<file path="src/rtl/control_pkg.sv">
// rtl/control_pkg.sv - shared encodings for the multicycle control FSM
package control_pkg;

   typedef enum logic [3:0] {
      S_FETCH, S_DECODE, S_MEMADR, S_MEMREAD, S_MEMWB, S_MEMWRITE,
      S_EXECUTER, S_EXECUTEI, S_ALUWB, S_JALR, S_JUMP, S_BRANCH,
      S_LUI, S_AUIPC, S_ILLEGAL
   } state_e;

   // What kind of ALU operation the current state asks the decoder for
   typedef enum logic [1:0] {
      CLS_ADD, CLS_SUB, CLS_RTYPE, CLS_ITYPE
   } alu_class_e;

   localparam logic [6:0] OP_LOAD   = 7'b0000011;
   localparam logic [6:0] OP_STORE  = 7'b0100011;
   localparam logic [6:0] OP_RTYPE  = 7'b0110011;
   localparam logic [6:0] OP_ITYPE  = 7'b0010011;
   localparam logic [6:0] OP_JAL    = 7'b1101111;
   localparam logic [6:0] OP_JALR   = 7'b1100111;
   localparam logic [6:0] OP_BRANCH = 7'b1100011;
   localparam logic [6:0] OP_LUI    = 7'b0110111;
   localparam logic [6:0] OP_AUIPC  = 7'b0010111;

   localparam logic [3:0] ALUC_ADD  = 4'b0000;
   localparam logic [3:0] ALUC_SUB  = 4'b0001;
   localparam logic [3:0] ALUC_AND  = 4'b0010;
   localparam logic [3:0] ALUC_OR   = 4'b0011;
   localparam logic [3:0] ALUC_XOR  = 4'b0100;
   localparam logic [3:0] ALUC_SLT  = 4'b0101;
   localparam logic [3:0] ALUC_SLTU = 4'b0110;
   localparam logic [3:0] ALUC_SLL  = 4'b0111;
   localparam logic [3:0] ALUC_SRL  = 4'b1000;
   localparam logic [3:0] ALUC_SRA  = 4'b1001;

   localparam logic [2:0] IMM_I = 3'b000;
   localparam logic [2:0] IMM_S = 3'b001;
   localparam logic [2:0] IMM_B = 3'b010;
   localparam logic [2:0] IMM_J = 3'b011;
   localparam logic [2:0] IMM_U = 3'b100;

   localparam logic [1:0] SRCA_PC    = 2'b00;
   localparam logic [1:0] SRCA_OLDPC = 2'b01;
   localparam logic [1:0] SRCA_A     = 2'b10;

   localparam logic [1:0] SRCB_WD    = 2'b00;
   localparam logic [1:0] SRCB_IMM   = 2'b01;
   localparam logic [1:0] SRCB_FOUR  = 2'b10;

   localparam logic [1:0] RES_ALUOUT    = 2'b00;
   localparam logic [1:0] RES_DATA      = 2'b01;
   localparam logic [1:0] RES_ALURESULT = 2'b10;
   localparam logic [1:0] RES_IMM       = 2'b11;

   // Branch condition from the SUB flags; CarryOut=1 means no borrow (a >= b unsigned)
   function automatic logic branch_taken(input logic [2:0] f3, input logic zero,
                                         input logic carry, input logic ovf,
                                         input logic sign);
      logic taken;
      case (f3)
         3'b000:  taken = zero;
         3'b001:  taken = ~zero;
         3'b100:  taken = sign ^ ovf;
         3'b101:  taken = ~(sign ^ ovf);
         3'b110:  taken = ~carry;
         3'b111:  taken = carry;
         default: taken = 1'b0;
      endcase
      return taken;
   endfunction

endpackage

</file>
<file path="src/rtl/control_fsm_if.sv">
// rtl/control_fsm_if.sv - datapath <-> controller signal bundle
interface control_fsm_if;
   logic [31:0] Instr;
   logic        Zero;
   logic        CarryOut;
   logic        Overflow;
   logic        Sign;
   logic        PCWrite;
   logic        IRWrite;
   logic        RegWrite;
   logic        MemWrite;
   logic        AdrSrc;
   logic [1:0]  ALUSrcA;
   logic [1:0]  ALUSrcB;
   logic [1:0]  ResultSrc;
   logic [2:0]  ImmSrc;
   logic [3:0]  ALUControl;
   logic        Illegal;

   // Datapath side: supplies instruction and flags, consumes controls
   modport master (
      output Instr, Zero, CarryOut, Overflow, Sign,
      input  PCWrite, IRWrite, RegWrite, MemWrite, AdrSrc, ALUSrcA, ALUSrcB,
             ResultSrc, ImmSrc, ALUControl, Illegal
   );

   // Controller side
   modport slave (
      input  Instr, Zero, CarryOut, Overflow, Sign,
      output PCWrite, IRWrite, RegWrite, MemWrite, AdrSrc, ALUSrcA, ALUSrcB,
             ResultSrc, ImmSrc, ALUControl, Illegal
   );
endinterface

</file>
<file path="src/rtl/alu_decoder.sv">
// rtl/alu_decoder.sv - maps instruction fields and state class to ALUControl
module alu_decoder
   import control_pkg::*;
(
   input  logic [6:0] op,
   input  logic [2:0] funct3,
   input  logic       funct7b5,
   input  alu_class_e alu_class,
   output logic [3:0] alu_control
);

   logic r_sub;

   // SUB only for register-register 000; immediate 000 is always ADD
   assign r_sub = (alu_class == CLS_RTYPE) & op[5] & funct7b5;

   // Select operation from class, then from funct3 for R/I instructions
   always_comb begin
      alu_control = ALUC_ADD;
      case (alu_class)
         CLS_ADD: alu_control = ALUC_ADD;
         CLS_SUB: alu_control = ALUC_SUB;
         default: begin
            case (funct3)
               3'b000:  alu_control = r_sub ? ALUC_SUB : ALUC_ADD;
               3'b001:  alu_control = ALUC_SLL;
               3'b010:  alu_control = ALUC_SLT;
               3'b011:  alu_control = ALUC_SLTU;
               3'b100:  alu_control = ALUC_XOR;
               3'b101:  alu_control = funct7b5 ? ALUC_SRA : ALUC_SRL;
               3'b110:  alu_control = ALUC_OR;
               default: alu_control = ALUC_AND;
            endcase
         end
      endcase
   end

endmodule

</file>
<file path="src/rtl/control_fsm.sv">
// rtl/control_fsm.sv - multicycle RV32I control unit (Moore FSM)
module control_fsm
   import control_pkg::*;
(
   input  logic         clk,
   input  logic         rst,
   control_fsm_if.slave bus
);

   logic [6:0] op;
   logic [2:0] funct3;
   logic       funct7b5;
   logic       unused_instr;

   assign op           = bus.Instr[6:0];
   assign funct3       = bus.Instr[14:12];
   assign funct7b5     = bus.Instr[30];
   assign unused_instr = ^{bus.Instr[31], bus.Instr[29:15], bus.Instr[11:7]};

   state_e     state_q, state_d;
   logic       illegal_q, illegal_d;

   logic       pc_write, ir_write, reg_write, mem_write, adr_src;
   logic [1:0] src_a, src_b, result_src;
   logic [2:0] imm_src;
   alu_class_e alu_class;
   logic [3:0] alu_control;

   alu_decoder u_alu_decoder (
      .op          (op),
      .funct3      (funct3),
      .funct7b5    (funct7b5),
      .alu_class   (alu_class),
      .alu_control (alu_control)
   );

   // Next-state sequencing; Illegal latches once the FSM enters ILLEGAL
   always_comb begin
      state_d = state_q;
      case (state_q)
         S_FETCH:  state_d = S_DECODE;
         S_DECODE: begin
            case (op)
               OP_LOAD, OP_STORE: state_d = S_MEMADR;
               OP_RTYPE:          state_d = S_EXECUTER;
               OP_ITYPE:          state_d = S_EXECUTEI;
               OP_JAL:            state_d = S_JUMP;
               OP_JALR:           state_d = S_JALR;
               OP_BRANCH:         state_d = (funct3[2:1] == 2'b01) ? S_ILLEGAL : S_BRANCH;
               OP_LUI:            state_d = S_LUI;
               OP_AUIPC:          state_d = S_AUIPC;
               default:           state_d = S_ILLEGAL;
            endcase
         end
         S_MEMADR:   state_d = (op == OP_LOAD) ? S_MEMREAD : S_MEMWRITE;
         S_MEMREAD:  state_d = S_MEMWB;
         S_MEMWB:    state_d = S_FETCH;
         S_MEMWRITE: state_d = S_FETCH;
         S_EXECUTER: state_d = S_ALUWB;
         S_EXECUTEI: state_d = S_ALUWB;
         S_ALUWB:    state_d = S_FETCH;
         S_JALR:     state_d = S_JUMP;
         S_JUMP:     state_d = S_ALUWB;
         S_BRANCH:   state_d = S_FETCH;
         S_LUI:      state_d = S_FETCH;
         S_AUIPC:    state_d = S_ALUWB;
         default:    state_d = S_ILLEGAL;
      endcase
      illegal_d = illegal_q | (state_d == S_ILLEGAL);
   end

   // State register with synchronous reset back to FETCH
   always_ff @(posedge clk) begin
      if (rst) begin
         state_q   <= S_FETCH;
         illegal_q <= 1'b0;
      end else begin
         state_q   <= state_d;
         illegal_q <= illegal_d;
      end
   end

   // Moore output decode from current state (and Instr fields)
   always_comb begin
      pc_write   = 1'b0;
      ir_write   = 1'b0;
      reg_write  = 1'b0;
      mem_write  = 1'b0;
      adr_src    = 1'b0;
      src_a      = SRCA_PC;
      src_b      = SRCB_WD;
      result_src = RES_ALUOUT;
      imm_src    = IMM_I;
      alu_class  = CLS_ADD;
      case (state_q)
         S_FETCH: begin
            ir_write   = 1'b1;
            pc_write   = 1'b1;
            src_b      = SRCB_FOUR;
            result_src = RES_ALURESULT;
         end
         S_DECODE: begin
            src_a   = SRCA_OLDPC;
            src_b   = SRCB_IMM;
            imm_src = (op == OP_JAL) ? IMM_J : IMM_B;
         end
         S_MEMADR: begin
            src_a   = SRCA_A;
            src_b   = SRCB_IMM;
            imm_src = (op == OP_STORE) ? IMM_S : IMM_I;
         end
         S_MEMREAD:  adr_src = 1'b1;
         S_MEMWB: begin
            result_src = RES_DATA;
            reg_write  = 1'b1;
         end
         S_MEMWRITE: begin
            adr_src   = 1'b1;
            mem_write = 1'b1;
         end
         S_EXECUTER: begin
            src_a     = SRCA_A;
            alu_class = CLS_RTYPE;
         end
         S_EXECUTEI: begin
            src_a     = SRCA_A;
            src_b     = SRCB_IMM;
            alu_class = CLS_ITYPE;
         end
         S_ALUWB:    reg_write = 1'b1;
         S_JALR: begin
            src_a = SRCA_A;
            src_b = SRCB_IMM;
         end
         S_JUMP: begin
            src_a    = SRCA_OLDPC;
            src_b    = SRCB_FOUR;
            pc_write = 1'b1;
         end
         S_BRANCH: begin
            src_a     = SRCA_A;
            alu_class = CLS_SUB;
            pc_write  = branch_taken(funct3, bus.Zero, bus.CarryOut, bus.Overflow, bus.Sign);
         end
         S_LUI: begin
            imm_src    = IMM_U;
            result_src = RES_IMM;
            reg_write  = 1'b1;
         end
         S_AUIPC: begin
            src_a   = SRCA_OLDPC;
            src_b   = SRCB_IMM;
            imm_src = IMM_U;
         end
         default: ;
      endcase
   end

   // Write strobes are forced low while reset is held, even mid-instruction
   assign bus.PCWrite    = pc_write  & ~rst;
   assign bus.IRWrite    = ir_write  & ~rst;
   assign bus.RegWrite   = reg_write & ~rst;
   assign bus.MemWrite   = mem_write & ~rst;
   assign bus.AdrSrc     = adr_src;
   assign bus.ALUSrcA    = src_a;
   assign bus.ALUSrcB    = src_b;
   assign bus.ResultSrc  = result_src;
   assign bus.ImmSrc     = imm_src;
   assign bus.ALUControl = alu_control;
   assign bus.Illegal    = illegal_q;

endmodule
</file>
<file path="src/flat_wrapper.sv">
// flat-port wrapper written by rule: the top's interface ports become plain ports
module control_fsm_flat import control_pkg::*;
  (clk, rst, bus_Instr, bus_Zero, bus_CarryOut, bus_Overflow, bus_Sign, bus_PCWrite, bus_IRWrite, bus_RegWrite, bus_MemWrite, bus_AdrSrc, bus_ALUSrcA, bus_ALUSrcB, bus_ResultSrc, bus_ImmSrc, bus_ALUControl, bus_Illegal);
  control_fsm_if bus_i ();
  input  logic clk;
  input  logic rst;
  input wire logic [$bits(bus_i.Instr)-1:0] bus_Instr;
  input wire logic [$bits(bus_i.Zero)-1:0] bus_Zero;
  input wire logic [$bits(bus_i.CarryOut)-1:0] bus_CarryOut;
  input wire logic [$bits(bus_i.Overflow)-1:0] bus_Overflow;
  input wire logic [$bits(bus_i.Sign)-1:0] bus_Sign;
  output wire logic [$bits(bus_i.PCWrite)-1:0] bus_PCWrite;
  output wire logic [$bits(bus_i.IRWrite)-1:0] bus_IRWrite;
  output wire logic [$bits(bus_i.RegWrite)-1:0] bus_RegWrite;
  output wire logic [$bits(bus_i.MemWrite)-1:0] bus_MemWrite;
  output wire logic [$bits(bus_i.AdrSrc)-1:0] bus_AdrSrc;
  output wire logic [$bits(bus_i.ALUSrcA)-1:0] bus_ALUSrcA;
  output wire logic [$bits(bus_i.ALUSrcB)-1:0] bus_ALUSrcB;
  output wire logic [$bits(bus_i.ResultSrc)-1:0] bus_ResultSrc;
  output wire logic [$bits(bus_i.ImmSrc)-1:0] bus_ImmSrc;
  output wire logic [$bits(bus_i.ALUControl)-1:0] bus_ALUControl;
  output wire logic [$bits(bus_i.Illegal)-1:0] bus_Illegal;
  assign bus_i.Instr = bus_Instr;
  assign bus_i.Zero = bus_Zero;
  assign bus_i.CarryOut = bus_CarryOut;
  assign bus_i.Overflow = bus_Overflow;
  assign bus_i.Sign = bus_Sign;
  assign bus_PCWrite = bus_i.PCWrite;
  assign bus_IRWrite = bus_i.IRWrite;
  assign bus_RegWrite = bus_i.RegWrite;
  assign bus_MemWrite = bus_i.MemWrite;
  assign bus_AdrSrc = bus_i.AdrSrc;
  assign bus_ALUSrcA = bus_i.ALUSrcA;
  assign bus_ALUSrcB = bus_i.ALUSrcB;
  assign bus_ResultSrc = bus_i.ResultSrc;
  assign bus_ImmSrc = bus_i.ImmSrc;
  assign bus_ALUControl = bus_i.ALUControl;
  assign bus_Illegal = bus_i.Illegal;
  control_fsm u_core (.clk(clk), .rst(rst), .bus(bus_i));
endmodule
</file>
<file path="config.mk">
export PLATFORM = asap7
export DESIGN_NAME = control_fsm_flat
export DESIGN_NICKNAME = d
export VERILOG_FILES = /design/src/rtl/control_pkg.sv /design/src/rtl/control_fsm_if.sv /design/src/rtl/alu_decoder.sv /design/src/rtl/control_fsm.sv /design/src/flat_wrapper.sv
export SDC_FILE = /design/constraint.sdc
export NUM_CORES = 1
export LEC_CHECK = 0
export ABC_CLOCK_PERIOD_IN_PS = 270
export BUFFER_PORTS_ARGS = -buffer_cell BUFx4_ASAP7_75t_R
export CAP_MARGIN = 20
export CORE_MARGIN = 1
export CORE_UTILIZATION = 40
export CORNER = TC
export DETAILED_ROUTE_END_ITERATION = 6
export PLACE_DENSITY = 0.74
export SYNTH_ARGS = -nofsm -noshare
export SYNTH_HDL_FRONTEND = slang
export SYNTH_SLANG_ARGS = --single-unit
</file>
<file path="constraint.sdc">
# times in ps, capacitances in fF
create_clock -name clk -period 270 [get_ports clk]
set_input_delay 40.5 -clock clk [delete_from_list [all_inputs] [get_ports clk]]
set_output_delay 40.5 -clock clk [all_outputs]
set_load 2 [all_outputs]
</file>
# After elaboration in Yosys (flattened, before gate mapping)
# Index checks and enable logic that the tools add are counted.
[word_totals]
elab_cells = 81
output_inout_bits = 19
register_bits = 5
[classes]
bitwise = 12
mux = 21
n_eq_ne = 33
reduce_logical = 13
[op_table]
columns = ["cell", "count"]
rows = [
  ["one-hot mux 4 bit (7 select lines)", 2],
  ["one-hot mux 4 bit (8 select lines)", 1],
  ["== test 4 bit, second input constant", 7],
  ["== test 7 x 6 -> 1 bit, second input constant", 3],
  ["== test 7 bit, second input constant", 3],
  ["== test 4 x 3 -> 1 bit, second input constant", 4],
  ["OR reduction 5 bit", 3],
  ["== test 7 x 5 -> 1 bit, second input constant", 2],
  ["== test 3 bit, second input constant", 4],
  ["one-hot mux 2 bit (3 select lines)", 2],
  ["one-hot mux 3 bit (3 select lines)", 1],
  ["== test 4 x 2 -> 1 bit, second input constant", 2],
  ["two-way mux 1 bit", 8],
  ["one-hot mux 2 bit (2 select lines)", 2],
  ["one-hot mux 4 bit (2 select lines)", 1],
  ["OR reduction 2 bit", 4],
  ["== test 7 x 2 -> 1 bit, second input constant", 1],
  ["AND 1 bit", 6],
  ["== test 3 x 2 -> 1 bit, second input constant", 2],
  ["two-way mux 3 bit", 2],
  ["one-hot mux 1 bit (6 select lines)", 1],
  ["OR reduction 3 bit", 2],
  ["== test 2 x 1 -> 1 bit, second input constant", 2],
  ["== test 4 x 1 -> 1 bit, second input constant", 1],
  ["other kinds (10)", 13],
]

# Longest topological paths before layout
# Gate-level depths: netlist of run 1.
[depth]
depth_word = 8
depth_mapped = 7
ltp_nobuf = 6

# Cells and area by module
# From an unflattened synthesis of run 1, not the netlist that was laid out.
[hier_totals]
hier_cells = 123
area_unflattened_um2 = 12.539
[modules_own_cells]
columns = ["module", "n_inst", "cells_per_inst", "area_per_inst_um2"]
rows = [
  ["control_fsm", 1, 103, 10.687],
  ["alu_decoder", 1, 20, 1.852],
]

# Worst setup path before layout of run 1
# No wires, ideal clock.
[synth_timing]
kind = "reg-to-output"
start = "reg u_core.state_q[3]"
end = "out bus_ALUControl[0]"
arrival_ps = 217.5
path_slack_ps = 12.0
stages_incl_launch_ff = 7
path_cell_list = "DFFHQNx1 BUFx6f AND3x2 AO21x1 OA211x2 AO21x1 AO32x1"
[synth_via]
elab_chain_cells = 8
elab_cells_between_ends = 12
classes_between = "5 x eq/ne; 4 x mux; 2 x bitwise; 1 x reduce/logical"
[synth_rtl]
columns = ["element", "line_no", "text"]
rows = [
  ["start, declared", "control_fsm.sv:20", "state_e state_q, state_d;"],
  ["start signal, assigned", "control_fsm.sv:78", "state_q <= state_d;"],
  ["== test 4 bit or == test 4 x 3 -> 1 bit (tied branches)", "control_fsm.sv:95", "case (state_q)"],
  ["one-hot mux 2 bit (3 select lines) *", "control_fsm.sv:95", ""],
  ["== test 2 bit", "alu_decoder.sv:15", "assign r_sub = (alu_class == CLS_RTYPE) & op[5] & funct7b5;"],
  ["AND 1 bit (2 in series)", "alu_decoder.sv:15", ""],
  ["two-way mux 1 bit", "alu_decoder.sv:25", "3'b000: alu_control = r_sub ? ALUC_SUB : ALUC_ADD;"],
  ["one-hot mux 4 bit (7 select lines)", "alu_decoder.sv:24", "case (funct3)"],
  ["one-hot mux 4 bit (2 select lines) *", "alu_decoder.sv:20", "case (alu_class)"],
  ["end, declared", "flat_wrapper.sv:21", "output wire logic [$bits(bus_i.ALUControl)-1:0] bus_ALUControl;"],
]
# Every way passes the cells marked *; elsewhere a longest branch is shown, timed or not.

# Worst setup path after layout of run 1
[layout_timing]
start = "reg u_core.state_q[1]"
end = "out bus_ALUControl[0]"
# Same word-level chain as after synthesis.

==> results of run 1 <==
==> state kept, by name (all words and copies together), names as in the netlist <==
register / count
u_core.bus.Illegal: 1
u_core.state_q: 4
==> layout by cell type, fill, tap and decap left out, types with 3 or more instances in the layout <==
master / count
AO21x1: 12
BUFx4: 32
AND4x1: 9
BUFx6f: 4
OR3x1: 4
BUFx2: 4
AND3x1: 7
INVx1: 15
XNOR2x2: 3
AND2x2: 9
BUFx4f: 3
OR4x1: 4
DFFHQNx1: 5
OA211x2: 3
BUFx3: 10
AO32x1: 3
NOR2x1: 8
NAND2x1: 9
==> worst max-delay path by stage <==
stage	start	endpoint	slack [ps]	cells past startpoint
3_5_place_dp	bus_Overflow	bus_PCWrite	-10	8
5_1_grt	u_core.state_q[1]	bus_ALUControl[0]	-43	7
4_1_cts	u_core.state_q[1]	bus_ALUControl[0]	-37	7
6_report	u_core.state_q[1]	bus_ALUControl[0]	-36	7
2_1_floorplan	u_core.state_q[3]	bus_ALUControl[0]	12	6
3_3_place_gp	bus_Overflow	bus_PCWrite	-10	8
==> logic make-up after synthesis <==
logic type	Yosys count	share of synthesized area [%]
flops	5	12.14
compound gates	28	26.09
xor+xnor	4	5.340
buf+inv	25	12.74
simple gates	56	43.69
==> Yosys cell counts (2+ instances only) <==
| library cell | n |
|---|---|
| XNOR2x2 | 3 |
| AND2x2 | 9 |
| BUFx6f | 2 |
| AO21x1 | 12 |
| INVx1 | 16 |
| AO22x1 | 3 |
| NAND2x1 | 10 |
| DFFHQNx1 | 5 |
| AO32x1 | 3 |
| AOI21x1 | 2 |
| OR3x1 | 4 |
| OR4x1 | 4 |
| BUFx2 | 4 |
| AND3x1 | 8 |
| NOR2x1 | 8 |
| AND4x1 | 9 |
| OA211x2 | 3 |
==> timing repair <==
action | CTS | global route
setup buffers | 2 | 2
setup endpoints to repair | 7 | 12
cloned | 0 | 0
pin swaps | 2 | 2
endpoints found under the hold margin | 0 | 0
gates resized for setup | 5 | 8
==> through the flow <==
step	hold slack [ps]	setup WS [ps]	instances	setup TNS (ps)	total power, mW
global placement	63.98	-10.16	198	-10.16	0.2697
global route	24.10	-43.19	204	-192.5	0.3167
finish	25.36	-35.61	204	-132.3	0.3049
detailed placement	64.15	-10.47	198	-10.47	0.2714
floorplan	36.41	12.04	118	0	0.2012
CTS	25.00	-37.00	204	-139.8	0.3016
==> metal layers <==
layer  share of wire [%]  track usage, %  vias to the layer above
M7                     0               0                        -
M6                     0               0                        0
M5                   4.5           1.852                        0
M4                   9.8           2.321                       20
M3                    50           13.75                       93
M2                    35           12.73                      629
M1                     -               -                      513
==> power groups by stage <==
| stage | combinational, mW | clock (mW) | sequential [mW] |
|---|---|---|---|
| 3_3_place_gp | 0.230 | 0 | 0.0398 |
| 4_1_cts | 0.238 | 0.0239 | 0.0392 |
| 3_5_place_dp | 0.232 | 0 | 0.0399 |
| 2_1_floorplan | 0.161 | 0 | 0.0397 |
| 6_report | 0.242 | 0.0237 | 0.0394 |
| 5_1_grt | 0.252 | 0.0250 | 0.0397 |
==> area by class of cell <==
| class | instances | area [um2] |
|---|---|---|
| Inverter | 18 | 0.8748 |
| Fill cell | 191 | 11.37 |
| Sequential cell | 5 | 1.458 |
| Multi-Input combinational cell | 88 | 9.215 |
| Tap cell | 40 | 1.166 |
| Clock buffer | 4 | 0.2916 |
| Timing Repair Buffer | 49 | 5.074 |
==> qor.csv, run 1 <==
stage,metric,value,unit
layout,fin util,61.39,%
route,Initial DRC Count,28,
power_and_ir_drop,Reg power frac,12.9,%
setup_path,crit path cell chain,INVx5 > AND3x2 > AO21x1 > OA211x2 > AO21x1 > AO32x1 > BUFx4,
setup_path,most frequent cell on the critical path,AO21x1,
power_and_ir_drop,Power Density,16860,mW/mm2
layout,Area Overhead vs Synth,50.48,%
floorplan,Die Span Y,7.480,um
yosys,Synth area leader,DFFHQNx1,
timing,max-slew violations,0,
power_and_ir_drop,P_sw,0.1270,mW
global_route,global route overflow,0,
setup_path,worst-path fanout max,2,
timing,Max-slew headroom,86.24,%
yosys,#FFs+latches synth,5,
floorplan,Starting Density,40.79,%
global_route,gr usage total,6.349,%
timing,Final Hold Vio Count,0,
floorplan,Die Wd,7.480,um
timing,Tmin final,305.6,ps
yosys,Synth top area share,12.14,%
clock_tree,H-tree depth,1,
clock_tree,clk slew on worst S/H paths,12,ps
timing,worst-margin pin slew,44.03,ps
route,Routed Antenna Nets,0,
setup_path,critical path endpoint category,primary output,
placed_design,GPL Wtd Cong,0.4706,
floorplan,full die area,55.95,um2
yosys,sequential share of the synthesized area,12.14,%
setup_path,worst-case reg-to-reg path depth,6,
power_and_ir_drop,Switching Fraction,41.65,%
setup_path,startpoint types,register,
route,DR vias/cell,6.152,
timing,final period utilization,113.2,%
layout,layout cell share with drive strength beyond 1,50.00,%
yosys,synthesized cell area,12.01,um2
layout,nets@finish,203,
setup_path,CP Data Required Time,230,ps
setup_path,Worst EP arrival,265,ps
setup_path,WP buf/inv,2,
timing,final setup fails,7,
route,final WL,286,um
route,DR WL/cell,1.402,um
global_route,pin count of the biggest net entering global routing,17,
clock_tree,Skew-Pair Late Insertion Delay,36,ps
yosys,Main synth FF type,DFFHQNx1,
run_status,failing checks,negative setup slack,
power_and_ir_drop,clock share of power,7.8,%
route,total number of vias,1255,
yosys,Yosys cell types,30,
power_and_ir_drop,P_int,0.1779,mW
timing,clk_skew,1.333,ps
job,max-cap check violation count,0,
yosys,Syn Area/Cell,0.1018,um2
placed_design,total placed instance area,17.25,um2
floorplan,num rows,20,
setup_path,slowest stage cell on the critical path,DFFHQNx1,
clock_tree,cts-stage hold buffer count,0,
power_and_ir_drop,leakage,18.26,nW
setup_path,"reg-to-reg slack, setup",13,ps
clock_tree,CTS tree,done,
global_route,vias in the first global route,1188,
yosys,Ys Warns,1,
run_status,status,"complete, but fails checks",
route,DR pass1 iterations,2,
power_and_ir_drop,Comb power frac,79.3,%
layout,post-route cell area,18.08,um2
setup_path,cell family with most CP delay,compound AO/OA/AOI/OAI gates,
yosys,synthesized instance count,118,
setup_path,reg-to-reg endpoint,u_core.bus.Illegal,
hold_path,hold path cells,2,
setup_path,r2r startpoint,u_core.state_q[1],
floorplan,number of I/O pins,57,
yosys,Synth area leaders,"DFFHQNx1 (12%), AO21x1 (8.7%), AND4x1 (7.6%), NAND2x1 (7.3%), AND2x2 (6.6%)",
route,M4 routed WL,28,um
timing,FMAX,3.272,GHz
timing,final worst slack,-35.61,ps
hold_path,Worst Hold Class,in -> reg,
route,routed wl M3,142,um
hold_path,worst hold start,rst,
global_route,global-route wire length before repair,485,um
floorplan,core area,29.45,um2
placed_design,Buffers on Ports,35,
yosys,Mapped Nets,156,
clock_tree,Root Driver,BUFx2,
setup_path,Setup Crit Path Kind,reg -> out,
hold_path,WHS Endpoint,u_core.state_q[1],
route,DRC viols,0,
layout,# diodes,0,
clock_tree,Sink Count,5,
timing,RSZ-0062 raised after global routing,yes,
placed_design,DP HPWL,238.2,um
clock_tree,CTS Buffer Depth,2,
clock_tree,cts bufs inserted,3,
yosys,async set-or-reset flop fraction in the synthesized netlist,0,%
power_and_ir_drop,maximum VDD drop,11.63,mV
route,M2 WL,101,um
setup_path,worst stage delay on the critical path,65,ps
Power figures use the tool's default switching activity.
==> run 2: changes to the inputs <==
==> constraint.sdc (replaced) <==
# times in ps, capacitances in fF
create_clock -name clk -period 270 [get_ports clk]
set_input_delay 54 -clock clk [delete_from_list [all_inputs] [get_ports clk]]
set_output_delay 54 -clock clk [all_outputs]
set_load 2 [all_outputs]
==> qor.csv, run 2 (same netlist as run 1, synthesis figures left out) <==
stage,metric,value,unit
run_status,status,"complete, but fails checks",
run_status,failing checks,negative setup slack,
timing,Sum Neg Setup Slack,-231.7,ps
timing,final worst slack,-48.35,ps
floorplan,number of I/O pins,57,
floorplan,Die Span Y,7.480,um
timing,clk_skew,2.006,ps
global_route,global route overflow,0,
timing,Tmin final,318.4,ps
setup_path,Setup Crit Path Kind,reg -> out,
layout,"Most flops, register",u_core.state_q,
route,Routed Antenna Nets,0,
layout,most frequent cells in the layout,"BUFx4 (23), BUFx3 (16), INVx1 (14)",
setup_path,Worst EP arrival,264,ps
route,DR pass1 iterations,3,
layout,"commonest non-fill, non-tap cell in the layout",BUFx4,
timing,worst-margin pin slew,43.86,ps
layout,nets@finish,210,
placed_design,Buffers on Ports,35,
floorplan,core area,29.45,um2
clock_tree,CTS Buffer Depth,2,
clock_tree,Skew-Pair Late Insertion Delay,36,ps
power_and_ir_drop,Power Density,17800,mW/mm2
clock_tree,cts bufs inserted,3,
setup_path,worst-path fanout max,2,
route,DR vias/cell,5.806,
job,max-cap check violation count,0,
setup_path,CP Data Required Time,216,ps
layout,max reg flops,4,
route,final WL,294,um
setup_path,r2r startpoint,u_core.state_q[1],
timing,Max-slew headroom,86.29,%
global_route,global-route wire length before repair,499,um
route,Initial DRC Count,19,
timing,RSZ-0062 raised after global routing,yes,
timing,FMAX,3.141,GHz
placed_design,GPL Wtd Cong,0.4693,
clock_tree,Sink Count,5,
timing,max-slew violations,0,
clock_tree,H-tree depth,1,
layout,layout cell share with drive strength beyond 1,52.63,%
setup_path,critical path endpoint category,primary output,
route,DRC viols,0,
floorplan,Starting Density,40.79,%
route,DR WL/cell,1.393,um
setup_path,startpoint types,register,
global_route,pin count of the biggest net entering global routing,17,
power_and_ir_drop,leakage,20.43,nW
clock_tree,Root Driver,BUFx2,
floorplan,num rows,20,
global_route,gr usage total,6.409,%
layout,fin cells,211,
setup_path,Worst setup startpoint,u_core.state_q[1],
timing,final setup fails,11,
floorplan,full die area,55.95,um2
power_and_ir_drop,maximum VDD drop,12.46,mV
route,total number of vias,1225,
timing,Final Hold Vio Count,0,
layout,# diodes,0,
clock_tree,CTS tree,done,
placed_design,DP Worst Slack,-37.19,ps
global_route,vias in the first global route,1206,
placed_design,DP HPWL,244.8,um
timing,final period utilization,117.9,%
clock_tree,clk slew on worst S/H paths,13,ps
hold_path,Worst Hold Class,in -> reg,
floorplan,Die Wd,7.480,um
timing,Min Hold Slack,39.21,ps
placed_design,placed insts,202,
layout,Area Overhead vs Synth,59.34,%
hold_path,worst hold start,rst,
[run 2: cell types whose count changed in the layout (fill, tap and decap cells not counted), sizes merged]
| cell | previous run | this run |
|---|---|---|
| BUF | 53 | 60 |
[run 2: final cells by class]
class | count | area, um2
Clock buffer | 4 | 0.2916
Fill cell | 169 | 10.31
Inverter | 18 | 0.9477
Multi-Input combinational cell | 88 | 9.229
Sequential cell | 5 | 1.458
Tap cell | 40 | 1.166
Timing Repair Buffer | 56 | 6.051
[run 2: where the power goes]
group          total [mW]  internal, mW  switching (mW)
combinational       0.278         0.155           0.123
sequential         0.0387        0.0341         0.00452
clock              0.0242        0.0148         0.00934
[run 2: what timing repair did]
action	CTS	global route
setup endpoints to repair	16	16
hold buffers	0	0
hold endpoints to repair	0	0
gates resized for setup	23	9
setup buffers	2	3
pin swaps	6	1
[run 2: worst paths after layout]
path,endpoint,slack [ps],depth (start not counted)
worst max-delay path,bus_ALUControl[0],-48,7
worst min-delay path,u_core.state_q[3],39,2
worst max register to register,u_core.bus.Illegal,0.6,7
worst min register to register,u_core.bus.Illegal,67,2
[run 2: stage by stage]
stage / power [mW] / instance area (um2) / utilization [%]
floorplan: 0.2012 / 12.01 / -
global route: 0.3529 / 19.14 / 65.00
detailed placement: 0.2736 / 17.48 / 59.36
global placement: 0.2716 / 17.48 / 59.36
finish: 0.3408 / 19.14 / 65.00
CTS: 0.3189 / 18.52 / 62.87
[run 2: worst max-delay path: stages, from the launching register on]
cell and delay, ps:
DFFHQNx1 65, INVx5 10, AND3x2 20, AO21x1 20, OA211x2 34, AO21x1 22, AO32x1 30, BUFx4 28
[run 2: layer usage]
layer | up-vias | global-route usage, % | wire (um)
M7 | - | 0 | 0
M6 | 0 | 0 | 0
M5 | 0 | 2.815 | 15
M4 | 23 | 1.160 | 21
M3 | 68 | 12.76 | 146
M2 | 607 | 14.39 | 111
M1 | 527 | - | -
